<file path="src/rtl/line_ctrl_pkg.sv">
// Shared types and default constants for the line-following steering controller.
package line_ctrl_pkg;

  typedef enum logic [1:0] {
    ST_IDLE   = 2'd0,
    ST_TRACK  = 2'd1,
    ST_SEARCH = 2'd2,
    ST_STOP   = 2'd3
  } state_t;

  typedef logic [9:0]         duty_t;
  typedef logic signed [11:0] err_t;

  // Wide enough that KP*err + KD*(err-prev_err) never overflows for any 11-bit centroid.
  localparam int ACC_W = 20;
  typedef logic signed [ACC_W-1:0] acc_t;

  localparam int DEF_IMG_CENTER  = 320;
  localparam int DEF_KP          = 2;
  localparam int DEF_KD          = 1;
  localparam int DEF_SHIFT       = 2;
  localparam int DEF_BASE_DUTY   = 600;
  localparam int DEF_SEARCH_DUTY = 300;
  localparam int DEF_PWM_PERIOD  = 1000;
  localparam int DEF_LOST_FRAMES = 4;

  function automatic duty_t clamp_duty(input acc_t v, input acc_t period);
    if (v < 0) return '0;
    if (v > period) return duty_t'(period);
    return duty_t'(v);
  endfunction

endpackage

</file>
<file path="src/rtl/line_steer_ctrl_if.sv">
// Frame-result inputs and motor/debug outputs of the steering controller.
interface line_steer_ctrl_if;
  import line_ctrl_pkg::*;

  // centroid_ready is a one-cycle valid pulse with no ready/back-pressure:
  // centroid_x, line_valid and line_lost are only meaningful in that cycle.
  logic        enable;
  logic        centroid_ready;
  logic [10:0] centroid_x;
  logic        line_valid;
  logic        line_lost;

  logic        pwm_left;
  logic        pwm_right;
  duty_t       duty_left;
  duty_t       duty_right;
  logic [1:0]  state_out;

  modport master (
    output enable, centroid_ready, centroid_x, line_valid, line_lost,
    input  pwm_left, pwm_right, duty_left, duty_right, state_out
  );

  modport slave (
    input  enable, centroid_ready, centroid_x, line_valid, line_lost,
    output pwm_left, pwm_right, duty_left, duty_right, state_out
  );

endinterface

</file>
<file path="src/rtl/line_steer_ctrl_pwm_gen.sv">
// One motor PWM channel: free-running counter, shadow duty, wrap-time load, compare.
module pwm_gen
  import line_ctrl_pkg::*;
#(
  parameter int PERIOD = DEF_PWM_PERIOD
) (
  input  logic  clk,
  input  logic  rst,
  input  logic  clear,
  input  logic  load,
  input  duty_t duty_in,
  output logic  pwm
);

  duty_t cnt_q, cnt_d;
  duty_t shadow_q, shadow_d;
  duty_t active_q, active_d;
  logic  wrap;

  always_comb begin
    wrap     = (cnt_q == duty_t'(PERIOD - 1));
    cnt_d    = wrap ? '0 : cnt_q + 10'd1;
    shadow_d = load ? duty_in : shadow_q;
    active_d = wrap ? shadow_q : active_q;
    // The counter keeps running through clear so sibling channels stay in phase.
    if (clear) begin
      shadow_d = '0;
      active_d = '0;
    end
  end

  always_ff @(posedge clk) begin
    if (rst) begin
      cnt_q    <= '0;
      shadow_q <= '0;
      active_q <= '0;
    end else begin
      cnt_q    <= cnt_d;
      shadow_q <= shadow_d;
      active_q <= active_d;
    end
  end

  assign pwm = (cnt_q < active_q);

endmodule

</file>
<file path="src/rtl/line_steer_ctrl.sv">
// Steering controller: 3-stage PD pipeline (latch, multiply, sum/clamp) feeding
// a track/search/stop FSM and two in-phase PWM channels.
module line_steer_ctrl
  import line_ctrl_pkg::*;
#(
  parameter int IMG_CENTER  = DEF_IMG_CENTER,
  parameter int KP          = DEF_KP,
  parameter int KD          = DEF_KD,
  parameter int SHIFT       = DEF_SHIFT,
  parameter int BASE_DUTY   = DEF_BASE_DUTY,
  parameter int SEARCH_DUTY = DEF_SEARCH_DUTY,
  parameter int PWM_PERIOD  = DEF_PWM_PERIOD,
  parameter int LOST_FRAMES = DEF_LOST_FRAMES
) (
  input  logic             clk,
  input  logic             rst,
  line_steer_ctrl_if.slave bus
);

  // Stage 1: latched frame
  logic        s1_v_q, s1_v_d;
  logic [10:0] x_q, x_d;
  logic        good1_q, good1_d;

  // Stage 2: error and products
  logic  s2_v_q, s2_v_d;
  logic  good2_q, good2_d;
  err_t  err_new;
  err_t  err_q, err_d;
  acc_t  p_q, p_d;
  acc_t  dt_q, dt_d;

  // Stage 3: commit / FSM
  state_t     state_q, state_d;
  logic [7:0] lost_cnt_q, lost_cnt_d;
  logic [7:0] lost_inc;
  err_t       prev_err_q, prev_err_d;
  duty_t      duty_l_q, duty_l_d;
  duty_t      duty_r_q, duty_r_d;
  duty_t      trk_l, trk_r;
  duty_t      srch_l, srch_r;
  acc_t       corr;
  logic       commit;

  // A new pulse kills anything in flight so only the newest frame can commit.
  always_comb begin
    s1_v_d  = bus.centroid_ready & bus.enable;
    x_d     = bus.centroid_ready ? bus.centroid_x : x_q;
    good1_d = bus.centroid_ready ? (bus.line_valid & ~bus.line_lost) : good1_q;

    err_new = $signed({1'b0, x_q}) - err_t'(IMG_CENTER);
    s2_v_d  = s1_v_q & ~bus.centroid_ready & bus.enable;
    good2_d = good1_q;
    err_d   = s1_v_q ? err_new : err_q;
    p_d     = acc_t'(KP) * acc_t'(err_new);
    // Entering TRACK from any other state suppresses the derivative kick.
    dt_d    = (state_q == ST_TRACK) ?
              acc_t'(KD) * (acc_t'(err_new) - acc_t'(prev_err_q)) : '0;

    commit  = s2_v_q & ~bus.centroid_ready & bus.enable;
  end

  always_comb begin
    corr   = (p_q + dt_q) >>> SHIFT;
    trk_l  = clamp_duty(acc_t'(BASE_DUTY) + corr, acc_t'(PWM_PERIOD));
    trk_r  = clamp_duty(acc_t'(BASE_DUTY) - corr, acc_t'(PWM_PERIOD));
    // Pivot toward the side the line was last seen on.
    srch_l = prev_err_q[11] ? '0 : duty_t'(SEARCH_DUTY);
    srch_r = prev_err_q[11] ? duty_t'(SEARCH_DUTY) : '0;
    lost_inc = (state_q == ST_TRACK) ? 8'd1 : lost_cnt_q + 8'd1;
  end

  always_comb begin
    state_d    = state_q;
    lost_cnt_d = lost_cnt_q;
    prev_err_d = prev_err_q;
    duty_l_d   = duty_l_q;
    duty_r_d   = duty_r_q;

    if (!bus.enable) begin
      state_d    = ST_IDLE;
      lost_cnt_d = '0;
      duty_l_d   = '0;
      duty_r_d   = '0;
    end else if (commit) begin
      if (good2_q) begin
        state_d    = ST_TRACK;
        lost_cnt_d = '0;
        prev_err_d = err_q;
        duty_l_d   = trk_l;
        duty_r_d   = trk_r;
      end else begin
        duty_l_d = '0;
        duty_r_d = '0;
        case (state_q)
          ST_TRACK, ST_SEARCH: begin
            lost_cnt_d = lost_inc;
            if (lost_inc >= 8'(LOST_FRAMES)) begin
              state_d = ST_STOP;
            end else begin
              state_d  = ST_SEARCH;
              duty_l_d = srch_l;
              duty_r_d = srch_r;
            end
          end
          default: state_d = state_q;
        endcase
      end
    end
  end

  always_ff @(posedge clk) begin
    if (rst) begin
      s1_v_q     <= 1'b0;
      x_q        <= '0;
      good1_q    <= 1'b0;
      s2_v_q     <= 1'b0;
      good2_q    <= 1'b0;
      err_q      <= '0;
      p_q        <= '0;
      dt_q       <= '0;
      state_q    <= ST_IDLE;
      lost_cnt_q <= '0;
      prev_err_q <= '0;
      duty_l_q   <= '0;
      duty_r_q   <= '0;
    end else begin
      s1_v_q     <= s1_v_d;
      x_q        <= x_d;
      good1_q    <= good1_d;
      s2_v_q     <= s2_v_d;
      good2_q    <= good2_d;
      err_q      <= err_d;
      p_q        <= p_d;
      dt_q       <= dt_d;
      state_q    <= state_d;
      lost_cnt_q <= lost_cnt_d;
      prev_err_q <= prev_err_d;
      duty_l_q   <= duty_l_d;
      duty_r_q   <= duty_r_d;
    end
  end

  // Both channels reset and count identically, so their periods are in phase.
  pwm_gen #(.PERIOD(PWM_PERIOD)) u_pwm_left (
    .clk     (clk),
    .rst     (rst),
    .clear   (~bus.enable),
    .load    (commit),
    .duty_in (duty_l_d),
    .pwm     (bus.pwm_left)
  );

  pwm_gen #(.PERIOD(PWM_PERIOD)) u_pwm_right (
    .clk     (clk),
    .rst     (rst),
    .clear   (~bus.enable),
    .load    (commit),
    .duty_in (duty_r_d),
    .pwm     (bus.pwm_right)
  );

  assign bus.duty_left  = duty_l_q;
  assign bus.duty_right = duty_r_q;
  assign bus.state_out  = state_q;

endmodule

</file>
<file path="src/flat_wrapper.sv">
// flat-port wrapper written by rule: the top's interface ports become plain ports
module line_steer_ctrl_flat import line_ctrl_pkg::*;
#(
  parameter int IMG_CENTER  = DEF_IMG_CENTER,
  parameter int KP          = DEF_KP,
  parameter int KD          = DEF_KD,
  parameter int SHIFT       = DEF_SHIFT,
  parameter int BASE_DUTY   = DEF_BASE_DUTY,
  parameter int SEARCH_DUTY = DEF_SEARCH_DUTY,
  parameter int PWM_PERIOD  = DEF_PWM_PERIOD,
  parameter int LOST_FRAMES = DEF_LOST_FRAMES
)
  (clk, rst, bus_enable, bus_centroid_ready, bus_centroid_x, bus_line_valid, bus_line_lost, bus_pwm_left, bus_pwm_right, bus_duty_left, bus_duty_right, bus_state_out);
  line_steer_ctrl_if bus_i ();
  input  logic clk;
  input  logic rst;
  input wire logic [$bits(bus_i.enable)-1:0] bus_enable;
  input wire logic [$bits(bus_i.centroid_ready)-1:0] bus_centroid_ready;
  input wire logic [$bits(bus_i.centroid_x)-1:0] bus_centroid_x;
  input wire logic [$bits(bus_i.line_valid)-1:0] bus_line_valid;
  input wire logic [$bits(bus_i.line_lost)-1:0] bus_line_lost;
  output wire logic [$bits(bus_i.pwm_left)-1:0] bus_pwm_left;
  output wire logic [$bits(bus_i.pwm_right)-1:0] bus_pwm_right;
  output wire logic [$bits(bus_i.duty_left)-1:0] bus_duty_left;
  output wire logic [$bits(bus_i.duty_right)-1:0] bus_duty_right;
  output wire logic [$bits(bus_i.state_out)-1:0] bus_state_out;
  assign bus_i.enable = bus_enable;
  assign bus_i.centroid_ready = bus_centroid_ready;
  assign bus_i.centroid_x = bus_centroid_x;
  assign bus_i.line_valid = bus_line_valid;
  assign bus_i.line_lost = bus_line_lost;
  assign bus_pwm_left = bus_i.pwm_left;
  assign bus_pwm_right = bus_i.pwm_right;
  assign bus_duty_left = bus_i.duty_left;
  assign bus_duty_right = bus_i.duty_right;
  assign bus_state_out = bus_i.state_out;
  line_steer_ctrl #(.IMG_CENTER(IMG_CENTER), .KP(KP), .KD(KD), .SHIFT(SHIFT), .BASE_DUTY(BASE_DUTY), .SEARCH_DUTY(SEARCH_DUTY), .PWM_PERIOD(PWM_PERIOD), .LOST_FRAMES(LOST_FRAMES)) u_core (.clk(clk), .rst(rst), .bus(bus_i));
endmodule
</file>
<file path="config.mk">
export PLATFORM = asap7
export DESIGN_NAME = line_steer_ctrl_flat
export DESIGN_NICKNAME = d
export VERILOG_FILES = /design/src/rtl/line_ctrl_pkg.sv /design/src/rtl/line_steer_ctrl_if.sv /design/src/rtl/line_steer_ctrl_pwm_gen.sv /design/src/rtl/line_steer_ctrl.sv /design/src/flat_wrapper.sv
export SDC_FILE = /design/constraint.sdc
export NUM_CORES = 1
export LEC_CHECK = 0
export BUFFER_PORTS_ARGS = -buffer_cell BUFx2_ASAP7_75t_R
export CAP_MARGIN = 20
export CORE_ASPECT_RATIO = 1.75
export CORE_UTILIZATION = 40
export CORNER = BC
export CTS_CLUSTER_SIZE = 30
export DETAILED_ROUTE_END_ITERATION = 10
export HOLD_SLACK_MARGIN = 15.0
export SKIP_LAST_GASP = 1
export SLEW_MARGIN = 20
export SYNTH_ARGS = -nofsm -noshare
export SYNTH_HDL_FRONTEND = slang
export SYNTH_HIERARCHICAL = 1
export SYNTH_MINIMUM_KEEP_SIZE = 0
export SYNTH_SLANG_ARGS = --single-unit
</file>
<file path="constraint.sdc">
# times in ps, capacitances in fF
create_clock -name clk -period 630 [get_ports clk]
set_input_delay 126 -clock clk [delete_from_list [all_inputs] [get_ports clk]]
set_output_delay 126 -clock clk [all_outputs]
set_load 3 [all_outputs]
</file>
==> summary.txt, run 1 <==
Run status
  • Outcome: finished, final reports clean

Timing
  • Time the worst path needs with I/O delays and setup: a little under 500 ps
  • Share of the cycle needed by the critical path after routing: about four fifths
  • Setup repair after global routing missed its margin: false
  • Worst slew slack as a fraction of its limit: between 30% and 40%
  • Setup skew after layout: 8.23 ps
  • Setup TNS: 0 ps
  • Final setup violation count: 0
  • Final max-slew violation count: 0
  • Final Hold Fails: 0
  • Peak clock frequency supported by timing: between 2 and 2.5 GHz
  • Worst-margin pin slew: about 200 ps

Floorplan
  • Initial cell density of the core: about two fifths
  • Core ar.: between 300 and 400 um^2
  • Floorplan row count: 85
  • Number of top-level pins: 41
  • Die height: approximately 25 um
  • Full die area: between 300 and 400 um^2
  • Chip width: roughly 15 um

Routing
  • Post-detailed-route via-to-cell ratio: between 6 and 7
  • Routed Wire Length: 2.15 mm
  • Routed length on M2: a little under 800 um
  • Count of unresolved DRC violations after routing: 0
  • Number of nets still failing antenna checks after routing: 0
  • First drt pass iteration count: 4
  • WL M4: ~83 um
  • M3 routed WL: between 1 and 1.5 mm
  • Average wire per cell in the routed design: between 1.5 and 2 um
  • Count of vias placed by the detailed router: 7667
  • DRT iter0 DRCs: 177

Finish
  • Fraction of layout cells with a size suffix above 1: between 30% and 40%
  • Ant. Diodes: 0
  • Most common library cell in the layout ignoring fill and taps: DFFHQNx1_ASAP7_75t_R
  • Count of nets after finishing: 994
  • Most frequent cells in the layout: DFFHQNx1_ASAP7_75t_R, INVx1_ASAP7_75t_R, NAND2x1_ASAP7_75t_R
  • Area Growth Syn to Fin: 10.1%
  • Final-layout fill cell count: approximately 1500

Power
  • Final Power: 981 uW
  • Peak supply drop: 2700 uV
  • Static leakage power: 0.0942 uW
  • Power density relative to cell area: ~7300 nW/um^2

Clock tree
  • Clk root buf: BUFx8_ASAP7_75t_R
  • Clock latency at the later pin of the worst-skew pair: 61 ps
  • Cells resized by post-CTS repair: 0
  • Buffer depth of the longest clock path: 2
  • Total CTS buffers: 17
  • Clk sinks: 153
  • Post-CTS setup buffer count: 0
  • Cts hold-fix bufs: 0
  • TritonCTS clock tree: done
  • H-Tree Depth: 4
  • Clock edge transition at the registers on the reported setup and hold paths: about 9.3 ps

Synthesis
  • Count of warnings emitted by yosys: 35
  • Basic-gate share of the synthesized area counting and, or, nand and nor cells: a little over a fifth
  • Number of instances in the synthesized netlist: 950
  • Xor-xnor portion of the synthesized cell area: between 6 and 7%
  • Portion of the post-synthesis area used by sequential elements: 36.5%
  • Post-synth net total: ~1000
  • Number of library cell types mapped by synthesis: 51
  • Seq cells post-synth: about 150
  • Adder and majority cell fraction of the synthesized area: 3.27%
  • Fraction of the mapped netlist area in compound gates: roughly a quarter
  • Main combinational cell family by area after synthesis: compound AO/OA/AOI/OAI gates
  • Synthesized area per cell: about 0.13 um^2
  • Summed instance area of the synthesized netlist: 122 um^2

Placement
  • Number of port buffers: 40
  • Routability Congestion: 0.558
  • DP Wirelength: ~1.6 mm

Global route
  • Total congestion overflow after global routing: 0
  • Number of global-route vias before repair: roughly 7200
  • First-pass GRT wire length: approximately 3.5 mm
  • Maximum number of pins on one net before global-route repair: 45
  • All-layer global routing usage: between 7 and 8%

Critical path
  • Crit Path Category: register to register
  • Peak per-stage delay on the critical path: about 55 ps
  • Critical path launch point type: register
  • Cell with the largest stage delay on the worst path: FAx1_ASAP7_75t_R
  • Endpoint required time on the critical path: between 600 and 700 ps
  • Worst-path maximum fanout: 7
  • Crit. End Element: register
  • Most common cell type on the critical path: MAJx2_ASAP7_75t_R
  • Critical Path AT: ~550 ps
  • Cell Chain, Critical Path: AO22x2 -> OA22x2 -> OR5x1 -> AND2x2 -> MAJx2 -> AO21x1 -> MAJx2 -> MAJx2 -> INVx1 -> FAx1 -> BUFx3 -> OR2x2 -> AO31x2 -> OA33x2 -> OA31x2 -> NOR2x1 -> AO32x1 -> INVx1 -> NAND2x1 -> OA211x2

Flow run
  • Max-capacitance violation count: 0

Hold path
  • Hold Crit Class: register to register
## cell type report
cell class / count / area [um^2] / share of cell area (%)
sequential: 153 / 44.6 / 33.1
tap: 170 / 4.96 / 3.68
inverter: 140 / 6.12 / 4.55
clock buffer: 24 / 7.07 / 5.25
timing repair buffer: 43 / 3.18 / 2.36
multi-input combinational: 614 / 68.1 / 50.6
clock inverter: 7 / 0.583 / 0.433
## power breakdown
group | switching, uW | leakage (uW) | total, uW | internal, uW
logic | 49.8 | 0.0616 | 97.9 | 48.0
clock network | 167 | 0.00752 | 495 | 328
registers | 11.0 | 0.0251 | 387 | 376
## registers in the layout, indices dropped and copies added (netlist names), 11 cells and up
signal	cells
u_core/err_q	12
u_core/p_q	12
u_core/prev_err_q	12
u_core/dt_q	12
u_core/x_q	11
## cells in the mapped netlist, drive strengths merged
| library cell | count | area share [%] |
|---|---|---|
| INV | 140 | 5.0 |
| OR4 | 13 | 1.1 |
| OA221 | 2 | 0.38 |
| OA22 | 6 | 0.72 |
| AO21 | 32 | 2.3 |
| NOR2 | 25 | 1.8 |
| OA31 | 4 | 0.72 |
| OA222 | 1 | 0.14 |
| AND4 | 2 | 0.17 |
| AND3 | 34 | 2.5 |
| OR2 | 20 | 1.5 |
| OA21 | 42 | 3.5 |
| BUF | 43 | 2.8 |
| AO31 | 2 | 0.38 |
| AOI221 | 2 | 0.33 |
| OA211 | 93 | 8.9 |
| XOR2 | 13 | 1.7 |
| NAND3 | 5 | 0.66 |
| AO222 | 2 | 0.29 |
| NAND2 | 99 | 7.1 |
| AO22 | 10 | 1.1 |
| OR5 | 4 | 0.38 |
| DFFHQN | 153 | 36 |
| OAI21 | 15 | 1.4 |
| AO33 | 1 | 0.12 |
| AO211 | 1 | 0.19 |
| AO32 | 11 | 1.1 |
| OA33 | 1 | 0.12 |
| OAI22 | 1 | 0.12 |
| XNOR2 | 39 | 5.1 |
| AO221 | 4 | 0.48 |
| AOI211 | 1 | 0.14 |
| FA | 8 | 1.3 |
| AOI22 | 4 | 0.48 |
| AND2 | 62 | 4.5 |
| OR3 | 26 | 1.9 |
| NOR3 | 2 | 0.26 |
| AOI21 | 9 | 0.86 |
| MAJ | 18 | 1.9 |
## critical path, delay by kind of cell, from the launching register on
family	cells	cell delay, ps
AO/OA/AOI/OAI	8	184
adder cells (fa/ha/maj)	4	113
buffers and inverters	3	38
flip-flops	1	46
AND/OR/NAND/NOR	5	107
## metal layers
| metal | vias up | global-route usage [%] | share of wire (%) |
|---|---|---|---|
| M1 | 3242 | - | - |
| M2 | 4189 | 13.2 | 36 |
| M3 | 199 | 16.5 | 58 |
| M4 | 37 | 2.04 | 3.9 |
| M5 | 0 | 2.10 | 2.0 |
| M6 | 0 | 0 | 0 |
| M7 | - | 0 | 0 |
## logic make-up after synthesis
kind of cell,Yosys count
simple gates,292
compound gates,244
buf+inv,183
flops,153
xor+xnor,52
fa+ha+maj,26
## through the flow
stage                     setup slack, ps  util, %  hold slack [ps]  cells  cell area, um^2
after floorplan                       117        -             36.5    950              122
after global routing                  124     44.5             39.6   1151              135
after CTS                             138     44.5             38.2   1151              135
after detailed placement              132     42.0             39.7   1120              127
final                                 138     44.5             38.0   1151              135
after global placement                136     42.0             39.1   1120              127
## path summary, 6_finish.rpt
check	from	to	slack [ps]	cells past startpoint
min	u_core/good1_q	u_core/good2_q	38	1
min reg2reg	u_core/good1_q	u_core/good2_q	38	1
max	u_core/p_q[3]	u_core/u_pwm_left/shadow_q[1]	138	20
max reg2reg	u_core/p_q[3]	u_core/u_pwm_left/shadow_q[1]	138	20
No activity file was read; power rests on OpenSTA's default activity.
==> run 2: changes to the inputs <==
==> constraint.sdc (replaced) <==
# times in ps, capacitances in fF
create_clock -name clk -period 500 [get_ports clk]
set_input_delay 100 -clock clk [delete_from_list [all_inputs] [get_ports clk]]
set_output_delay 100 -clock clk [all_outputs]
set_load 3 [all_outputs]
==> run 2 against run 1 <==
Final cell count grew 0.35%. Register-to-register slack lost 100 ps. Clock skew shrank 1.3 ps. First-iteration DRC count shrank 19%. Critical path depth shrank 1. Sequential share of layout area is essentially flat. Critical endpoint is now u_core/u_pwm_left/shadow_q[6]. Largest cell class unchanged. Largest power group unchanged.
==> summary.txt, run 2 (synthesis results as in run 1) <==
Routing
  • Number of nets still failing antenna checks after routing: 0 (unchanged)
  • Count of unresolved DRC violations after routing: 0 (unchanged)
  • Routed Wire Length: 2.13 mm (-0.70%)
  • Average wire per cell in the routed design: 1.85 um (-1.0%)
  • Count of vias placed by the detailed router: 7795 (+1.7%)
  • DRT iter0 DRCs: 144 (-19%)
  • Post-detailed-route via-to-cell ratio: 6.75 (+1.3%)
  • First drt pass iteration count: 4 (unchanged)

Global route
  • First-pass GRT wire length: 3.43 mm (-1.1%)
  • Maximum number of pins on one net before global-route repair: 41 (-8.9%)
  • Total congestion overflow after global routing: 0 (unchanged)
  • Number of global-route vias before repair: 7221 (-0.37%)
  • All-layer global routing usage: 6.97% (-0.098 points)

Timing
  • Setup repair after global routing missed its margin: false
  • Final max-slew violation count: 0 (unchanged)
  • Peak clock frequency supported by timing: 2.16 GHz (+6.6%)
  • Share of the cycle needed by the critical path after routing: 92.4% (+14 points)
  • Final Hold Fails: 0 (unchanged)
  • Time the worst path needs with I/O delays and setup: 462 ps (-30.4 ps)
  • Setup skew after layout: 6.94 ps (-1.29 ps)
  • Final setup violation count: 0 (unchanged)
  • Setup TNS: 0 ps (unchanged)
  • Worst slew slack as a fraction of its limit: 58.6% (+21 points)
  • Worst-margin pin slew: 132 ps (-66.5 ps)

Placement
  • DP Wirelength: 1.64 mm (+0.13%)
  • Number of port buffers: 40 (unchanged)
  • Cell count after placement: 1123 (+0.27%)
  • Routability Congestion: 0.561 (+0.48%)

Floorplan
  • Initial cell density of the core: 40.4% (unchanged)
  • Chip width: 15.2 um (unchanged)
  • Full die area: 382 um^2 (unchanged)
  • Number of top-level pins: 41 (unchanged)
  • Die height: 25.1 um (unchanged)
  • Floorplan row count: 85 (unchanged)
  • Core ar.: 302 um^2 (unchanged)

Finish
  • Fraction of layout cells with a size suffix above 1: 40.3% (+0.45 points)
  • Count of nets after finishing: 997 (+0.30%)
  • Area Growth Syn to Fin: 9.95%
  • Layout Utilization: 44.5% (-0.048 points)
  • Ant. Diodes: 0 (unchanged)
  • Most frequent cells in the layout: DFFHQNx1_ASAP7_75t_R, INVx1_ASAP7_75t_R, NAND2x1_ASAP7_75t_R
  • Most common library cell in the layout ignoring fill and taps: DFFHQNx1_ASAP7_75t_R
  • Number of non-filler instances in the completed layout: 1155 (+0.35%)

Clock tree
  • Clk sinks: 153 (unchanged)
  • Post-CTS setup buffer count: 0 (unchanged)
  • Clock latency at the later pin of the worst-skew pair: 61 ps (about the same)
  • Clk root buf: BUFx8_ASAP7_75t_R
  • Total CTS buffers: 17 (unchanged)
  • Cts hold-fix bufs: 0 (unchanged)
  • Clock edge transition at the registers on the reported setup and hold paths: 9 ps (about the same)
  • Cells resized by post-CTS repair: 0 (unchanged)
  • Buffer depth of the longest clock path: 2 (unchanged)
  • H-Tree Depth: 4 (unchanged)
  • TritonCTS clock tree: done

Critical path
  • Worst-path maximum fanout: 7 (unchanged)
  • Crit Path Category: register to register
  • Critical path launch point type: register
  • Critical Path AT: 516 ps (-30 ps)
  • RR Endpoint: u_core/u_pwm_left/shadow_q[6]
  • Launch point of the worst reg-to-reg path: u_core/dt_q[5]
  • Flop2flop setup slack: 38 ps (-100 ps)
  • Endpoint required time on the critical path: 554 ps (-130 ps)
  • Crit. End Element: register
  • Number of cells on the worst reg-to-reg path: 19 (-5.0%)
  • Crit path capture: u_core/u_pwm_left/shadow_q[6]
  • Startpoint of the worst setup timing path: u_core/dt_q[5]

Power
  • Proportion of power drawn by flip-flops and latches: 40.8% (+1.3 points)
  • Power density relative to cell area: 8890 nW/um^2 (+22%)
  • Internal portion of total power: 920 uW (+22%)
  • Switching share of total power: 23.1% (-0.15 points)
  • Final Power: 1200 uW (+22%)
  • Part of the total power dissipated in combinational logic: 10.3% (+0.3 points)
  • Peak supply drop: 3430 uV (+27%)
  • Part of the total power dissipated in the clock network: 48.9% (-1.6 points)
  • Switching power: 276 uW (+21%)
  • Static leakage power: 0.0940 uW (-0.16%)

Flow run
  • Max-capacitance violation count: 0 (unchanged)

Hold path
  • Hold Crit Class: register to register

Run status
  • Outcome: finished, final reports clean
## run 2: how the worst min path moves through the flow
stage	end	slack [ps]	depth (start not counted)	from
final	u_core/good2_q	34	1	u_core/good1_q
after global routing	u_core/good2_q	34	1	u_core/good1_q
after CTS	u_core/good2_q	36	1	u_core/good1_q
after detailed placement	u_core/good2_q	39	1	u_core/good1_q
after global placement	u_core/good2_q	39	1	u_core/good1_q
after floorplan	u_core/good2_q	36	1	u_core/good1_q
## run 2: critical path, stage by stage, from the launching register on
cell and delay, ps:
DFFHQNx1_ASAP7_75t_R 52, OA22x2_ASAP7_75t_R 34, OR4x1_ASAP7_75t_R 25, OA21x2_ASAP7_75t_R 20, AND2x4_ASAP7_75t_R 17, MAJx2_ASAP7_75t_R 18
AO21x1_ASAP7_75t_R 17, MAJx2_ASAP7_75t_R 20, MAJx2_ASAP7_75t_R 19, INVx2_ASAP7_75t_R 7, FAx1_ASAP7_75t_R 37, OR2x2_ASAP7_75t_R 24
AO31x2_ASAP7_75t_R 15, OA33x2_ASAP7_75t_R 27, OA31x2_ASAP7_75t_R 29, OR4x1_ASAP7_75t_R 29, OA211x2_ASAP7_75t_R 29, INVx2_ASAP7_75t_R 6
NAND2x1_ASAP7_75t_R 5, OA211x2_ASAP7_75t_R 27
## run 2: power by group through the flow
stage / Combinational (uW) / Clock, uW / Sequential (uW)
2_1_floorplan: 115 / 0 / 496
3_3_place_gp: 123 / 0 / 501
4_1_cts: 124 / 593 / 488
6_report: 124 / 585 / 488
3_5_place_dp: 124 / 0 / 501
5_1_grt: 129 / 609 / 488
## run 2: layer usage
layer	GRT usage (%)	vias to the layer above	wire [um]
M1	-	3248	-
M2	12.7	4330	765
M3	16.7	191	1260
M4	1.95	26	71
M5	1.85	0	35
M6	0	0	0
M7	0	-	0
## run 2: cell type report
cell class / instances / area [um^2]
multi-input cells: 614 / 68.2
flip-flops and latches: 153 / 44.6
clock inverters: 4 / 0.321
fillers: 1573 / 168
clock buffers: 28 / 6.84
inverters: 140 / 6.15
well taps: 170 / 4.96
repair buffers: 46 / 3.44
## run 2: through the flow
stage | instance area (um^2) | hold WS [ps] | worst slack (ps)
floorplan | 122 | 36.5 | -10.5
global placement | 127 | 38.6 | 39.9
detailed placement | 127 | 39.1 | 34.4
CTS | 134 | 35.8 | 36.5
global route | 134 | 34.3 | 22.2
finish | 134 | 33.5 | 38.1
==> run 3: changes to the inputs <==
--- a/config.mk
+++ b/config.mk
@@ -12,6 +12,7 @@
 export CORNER = BC
 export CTS_CLUSTER_SIZE = 30
 export DETAILED_ROUTE_END_ITERATION = 10
+export GPL_TIMING_DRIVEN = 0
 export HOLD_SLACK_MARGIN = 15.0
 export SKIP_LAST_GASP = 1
 export SLEW_MARGIN = 20
==> run 3 against run 2 <==
Sequential share of layout area fell by 0.87 points. Clock-buffer cell count down 4. Worst setup slack got worse by 24 ps. First-iteration DRC count shrank 24%. Critical path type unchanged.
==> summary.txt, run 3 (synthesis results as in run 1) <==
Global route
  • All-layer global routing usage: 7.55% (+0.58 points)
  • Total congestion overflow after global routing: 0 (unchanged)
  • Number of global-route vias before repair: 7690 (+6.5%)
  • Maximum number of pins on one net before global-route repair: 17 (-59%)
  • First-pass GRT wire length: 3.66 mm (+6.7%)

Placement
  • Routability Congestion: 0.551 (-1.8%)
  • DP Wirelength: 1.84 mm (+12%)
  • Dpl ws: -63.6 ps (-97.9 ps)
  • Number of port buffers: 40 (unchanged)

Power
  • Switching power: 292 uW (+5.6%)
  • Part of the total power dissipated in the clock network: 50.1% (+1.2 points)
  • Part of the total power dissipated in combinational logic: 10.7% (+0.4 points)
  • Internal portion of total power: 944 uW (+2.6%)
  • Switching share of total power: 23.6% (+0.52 points)
  • Static leakage power: 0.0980 uW (+4.2%)
  • Proportion of power drawn by flip-flops and latches: 39.2% (-1.6 points)
  • Peak supply drop: 3180 uV (-7.3%)
  • Power density relative to cell area: 8950 nW/um^2 (+0.60%)

Finish
  • Fraction of layout cells with a size suffix above 1: 42.6% (+2.3 points)
  • Area Growth Syn to Fin: 12.9%
  • Ant. Diodes: 0 (unchanged)
  • Most frequent cells in the layout: DFFHQNx1_ASAP7_75t_R, INVx1_ASAP7_75t_R, NAND2x1_ASAP7_75t_R
  • Count of nets after finishing: 1037 (+4.0%)
  • Most common library cell in the layout ignoring fill and taps: DFFHQNx1_ASAP7_75t_R
  • Final-layout fill cell count: 1582 (+0.57%)
  • Layout Utilization: 45.7% (+1.2 points)

Clock tree
  • H-Tree Depth: 4 (unchanged)
  • Cts hold-fix bufs: 0 (unchanged)
  • Clock latency at the later pin of the worst-skew pair: 62 ps (about the same)
  • Buffer depth of the longest clock path: 2 (unchanged)
  • Total CTS buffers: 17 (unchanged)
  • Clk root buf: BUFx8_ASAP7_75t_R
  • TritonCTS clock tree: done
  • Clk sinks: 153 (unchanged)
  • Clock edge transition at the registers on the reported setup and hold paths: 10 ps (about the same)

Routing
  • Count of unresolved DRC violations after routing: 0 (unchanged)
  • Number of nets still failing antenna checks after routing: 0 (unchanged)
  • Post-detailed-route via-to-cell ratio: 6.61 (-2.1%)
  • Top Layer Used: M5
  • DRT iter0 DRCs: 109 (-24%)
  • Routed Wire Length: 2.30 mm (+7.7%)
  • Routed length on M2: 755 um (-1.3%)
  • Count of vias placed by the detailed router: 7887 (+1.2%)
  • WL M4: 77 um (+8.5%)
  • First drt pass iteration count: 4 (unchanged)
  • Average wire per cell in the routed design: 1.92 um (+4.2%)
  • M3 routed WL: 1.41 mm (+11%)

Timing
  • Final max-slew violation count: 0 (unchanged)
  • Peak clock frequency supported by timing: 2.06 GHz (-4.9%)
  • Worst slew slack as a fraction of its limit: 78.2% (+20 points)
  • Setup repair after global routing missed its margin: false
  • Worst-margin pin slew: 69.9 ps (-62.5 ps)
  • Time the worst path needs with I/O delays and setup: 486 ps (+23.8 ps)
  • Final setup violation count: 0 (unchanged)
  • Final Hold Fails: 0 (unchanged)
  • Share of the cycle needed by the critical path after routing: 97.1% (+4.8 points)
  • Setup TNS: 0 ps (unchanged)
  • Worst setup slack after layout: 14.3 ps (-23.8 ps)
  • Setup skew after layout: 7.34 ps (+0.402 ps)

Floorplan
  • Floorplan row count: 85 (unchanged)
  • Initial cell density of the core: 40.4% (unchanged)
  • Core ar.: 302 um^2 (unchanged)
  • Number of top-level pins: 41 (unchanged)
  • Die height: 25.1 um (unchanged)
  • Full die area: 382 um^2 (unchanged)
  • Chip width: 15.2 um (unchanged)

Critical path
  • Crit. End Element: register
  • Endpoint required time on the critical path: 554 ps (about the same)
  • Crit Path Category: register to register
  • Worst-path maximum fanout: 7 (unchanged)
  • Critical Path AT: 539 ps (+23 ps)
  • Critical path launch point type: register

Hold path
  • Hold Crit Class: register to register

Run status
  • Outcome: finished, final reports clean

Flow run
  • Max-capacitance violation count: 0 (unchanged)
[run 3: worst paths after layout]
path,start,end,slack (ps),cells past startpoint
max,u_core/dt_q[3],u_core/u_pwm_left/shadow_q[6],14,20
min,u_core/good1_q,u_core/good2_q,37,1
max reg2reg,u_core/dt_q[3],u_core/u_pwm_left/shadow_q[6],14,20
min reg2reg,u_core/good1_q,u_core/good2_q,37,1
[run 3: area by class of cell]
cell class              instances  area, um^2  share of cell area, %
clock buffers                  24        6.95                   5.04
inverters                     140        6.15                   4.46
flip-flops and latches        153        44.6                   32.3
repair buffers                 43        3.18                   2.30
clock inverters                 7       0.612                  0.443
multi-input cells             614        68.2                   49.4
plain buffers                  43        3.47                   2.51
well taps                     170        4.96                   3.59
[run 3: what timing repair did]
| action | in CTS | in global routing |
|---|---|---|
| setup endpoints to repair | 24 | 9 |
| pin swaps | 1 | 1 |
| setup buffers | 1 | 2 |
| hold endpoints to repair | 0 | 0 |
| resized for setup | 0 | 0 |
[run 3: through the flow]
step / hold slack (ps) / cell area, um^2 / std cells / power [uW]
after global routing: 38.1 / 138 / 1194 / 1260
after detailed placement: 39.3 / 130 / 1160 / 629
final: 37.5 / 138 / 1194 / 1240
after global placement: 39.3 / 130 / 1160 / 629
after floorplan: 36.5 / 122 / 950 / 611
after CTS: 37.7 / 138 / 1192 / 1240
[run 3: power groups by stage]
stage | clock (uW) | sequential, uW | combinational (uW)
CTS | 627 | 485 | 132
floorplan | 0 | 496 | 115
global placement | 0 | 498 | 131
global route | 642 | 485 | 138
detailed placement | 0 | 498 | 132
finish | 619 | 484 | 133
[run 3: per-layer routing]
layer	vias up	track usage, %
M7	-	0
M6	0	0
M5	0	2.40
M4	53	1.74
M3	195	18.9
M2	4309	12.9
M1	3330	-
[run 3: critical path, cell delays in order, from the launching register on]
cell                  delay, ps
DFFHQNx1_ASAP7_75t_R         44
AO22x2_ASAP7_75t_R           24
OA22x2_ASAP7_75t_R           25
OR5x1_ASAP7_75t_R            28
BUFx3_ASAP7_75t_R            19
AND2x4_ASAP7_75t_R           16
MAJx2_ASAP7_75t_R            18
AO21x1_ASAP7_75t_R           16
MAJx2_ASAP7_75t_R            20
MAJx2_ASAP7_75t_R            21
INVx2_ASAP7_75t_R             8
FAx1_ASAP7_75t_R             42
OR2x2_ASAP7_75t_R            27
AO31x2_ASAP7_75t_R           16
OA33x2_ASAP7_75t_R           27
OA31x2_ASAP7_75t_R           29
OR4x1_ASAP7_75t_R            30
OA211x2_ASAP7_75t_R          29
INVx2_ASAP7_75t_R             6
NAND2x1_ASAP7_75t_R           5
OA211x2_ASAP7_75t_R          26
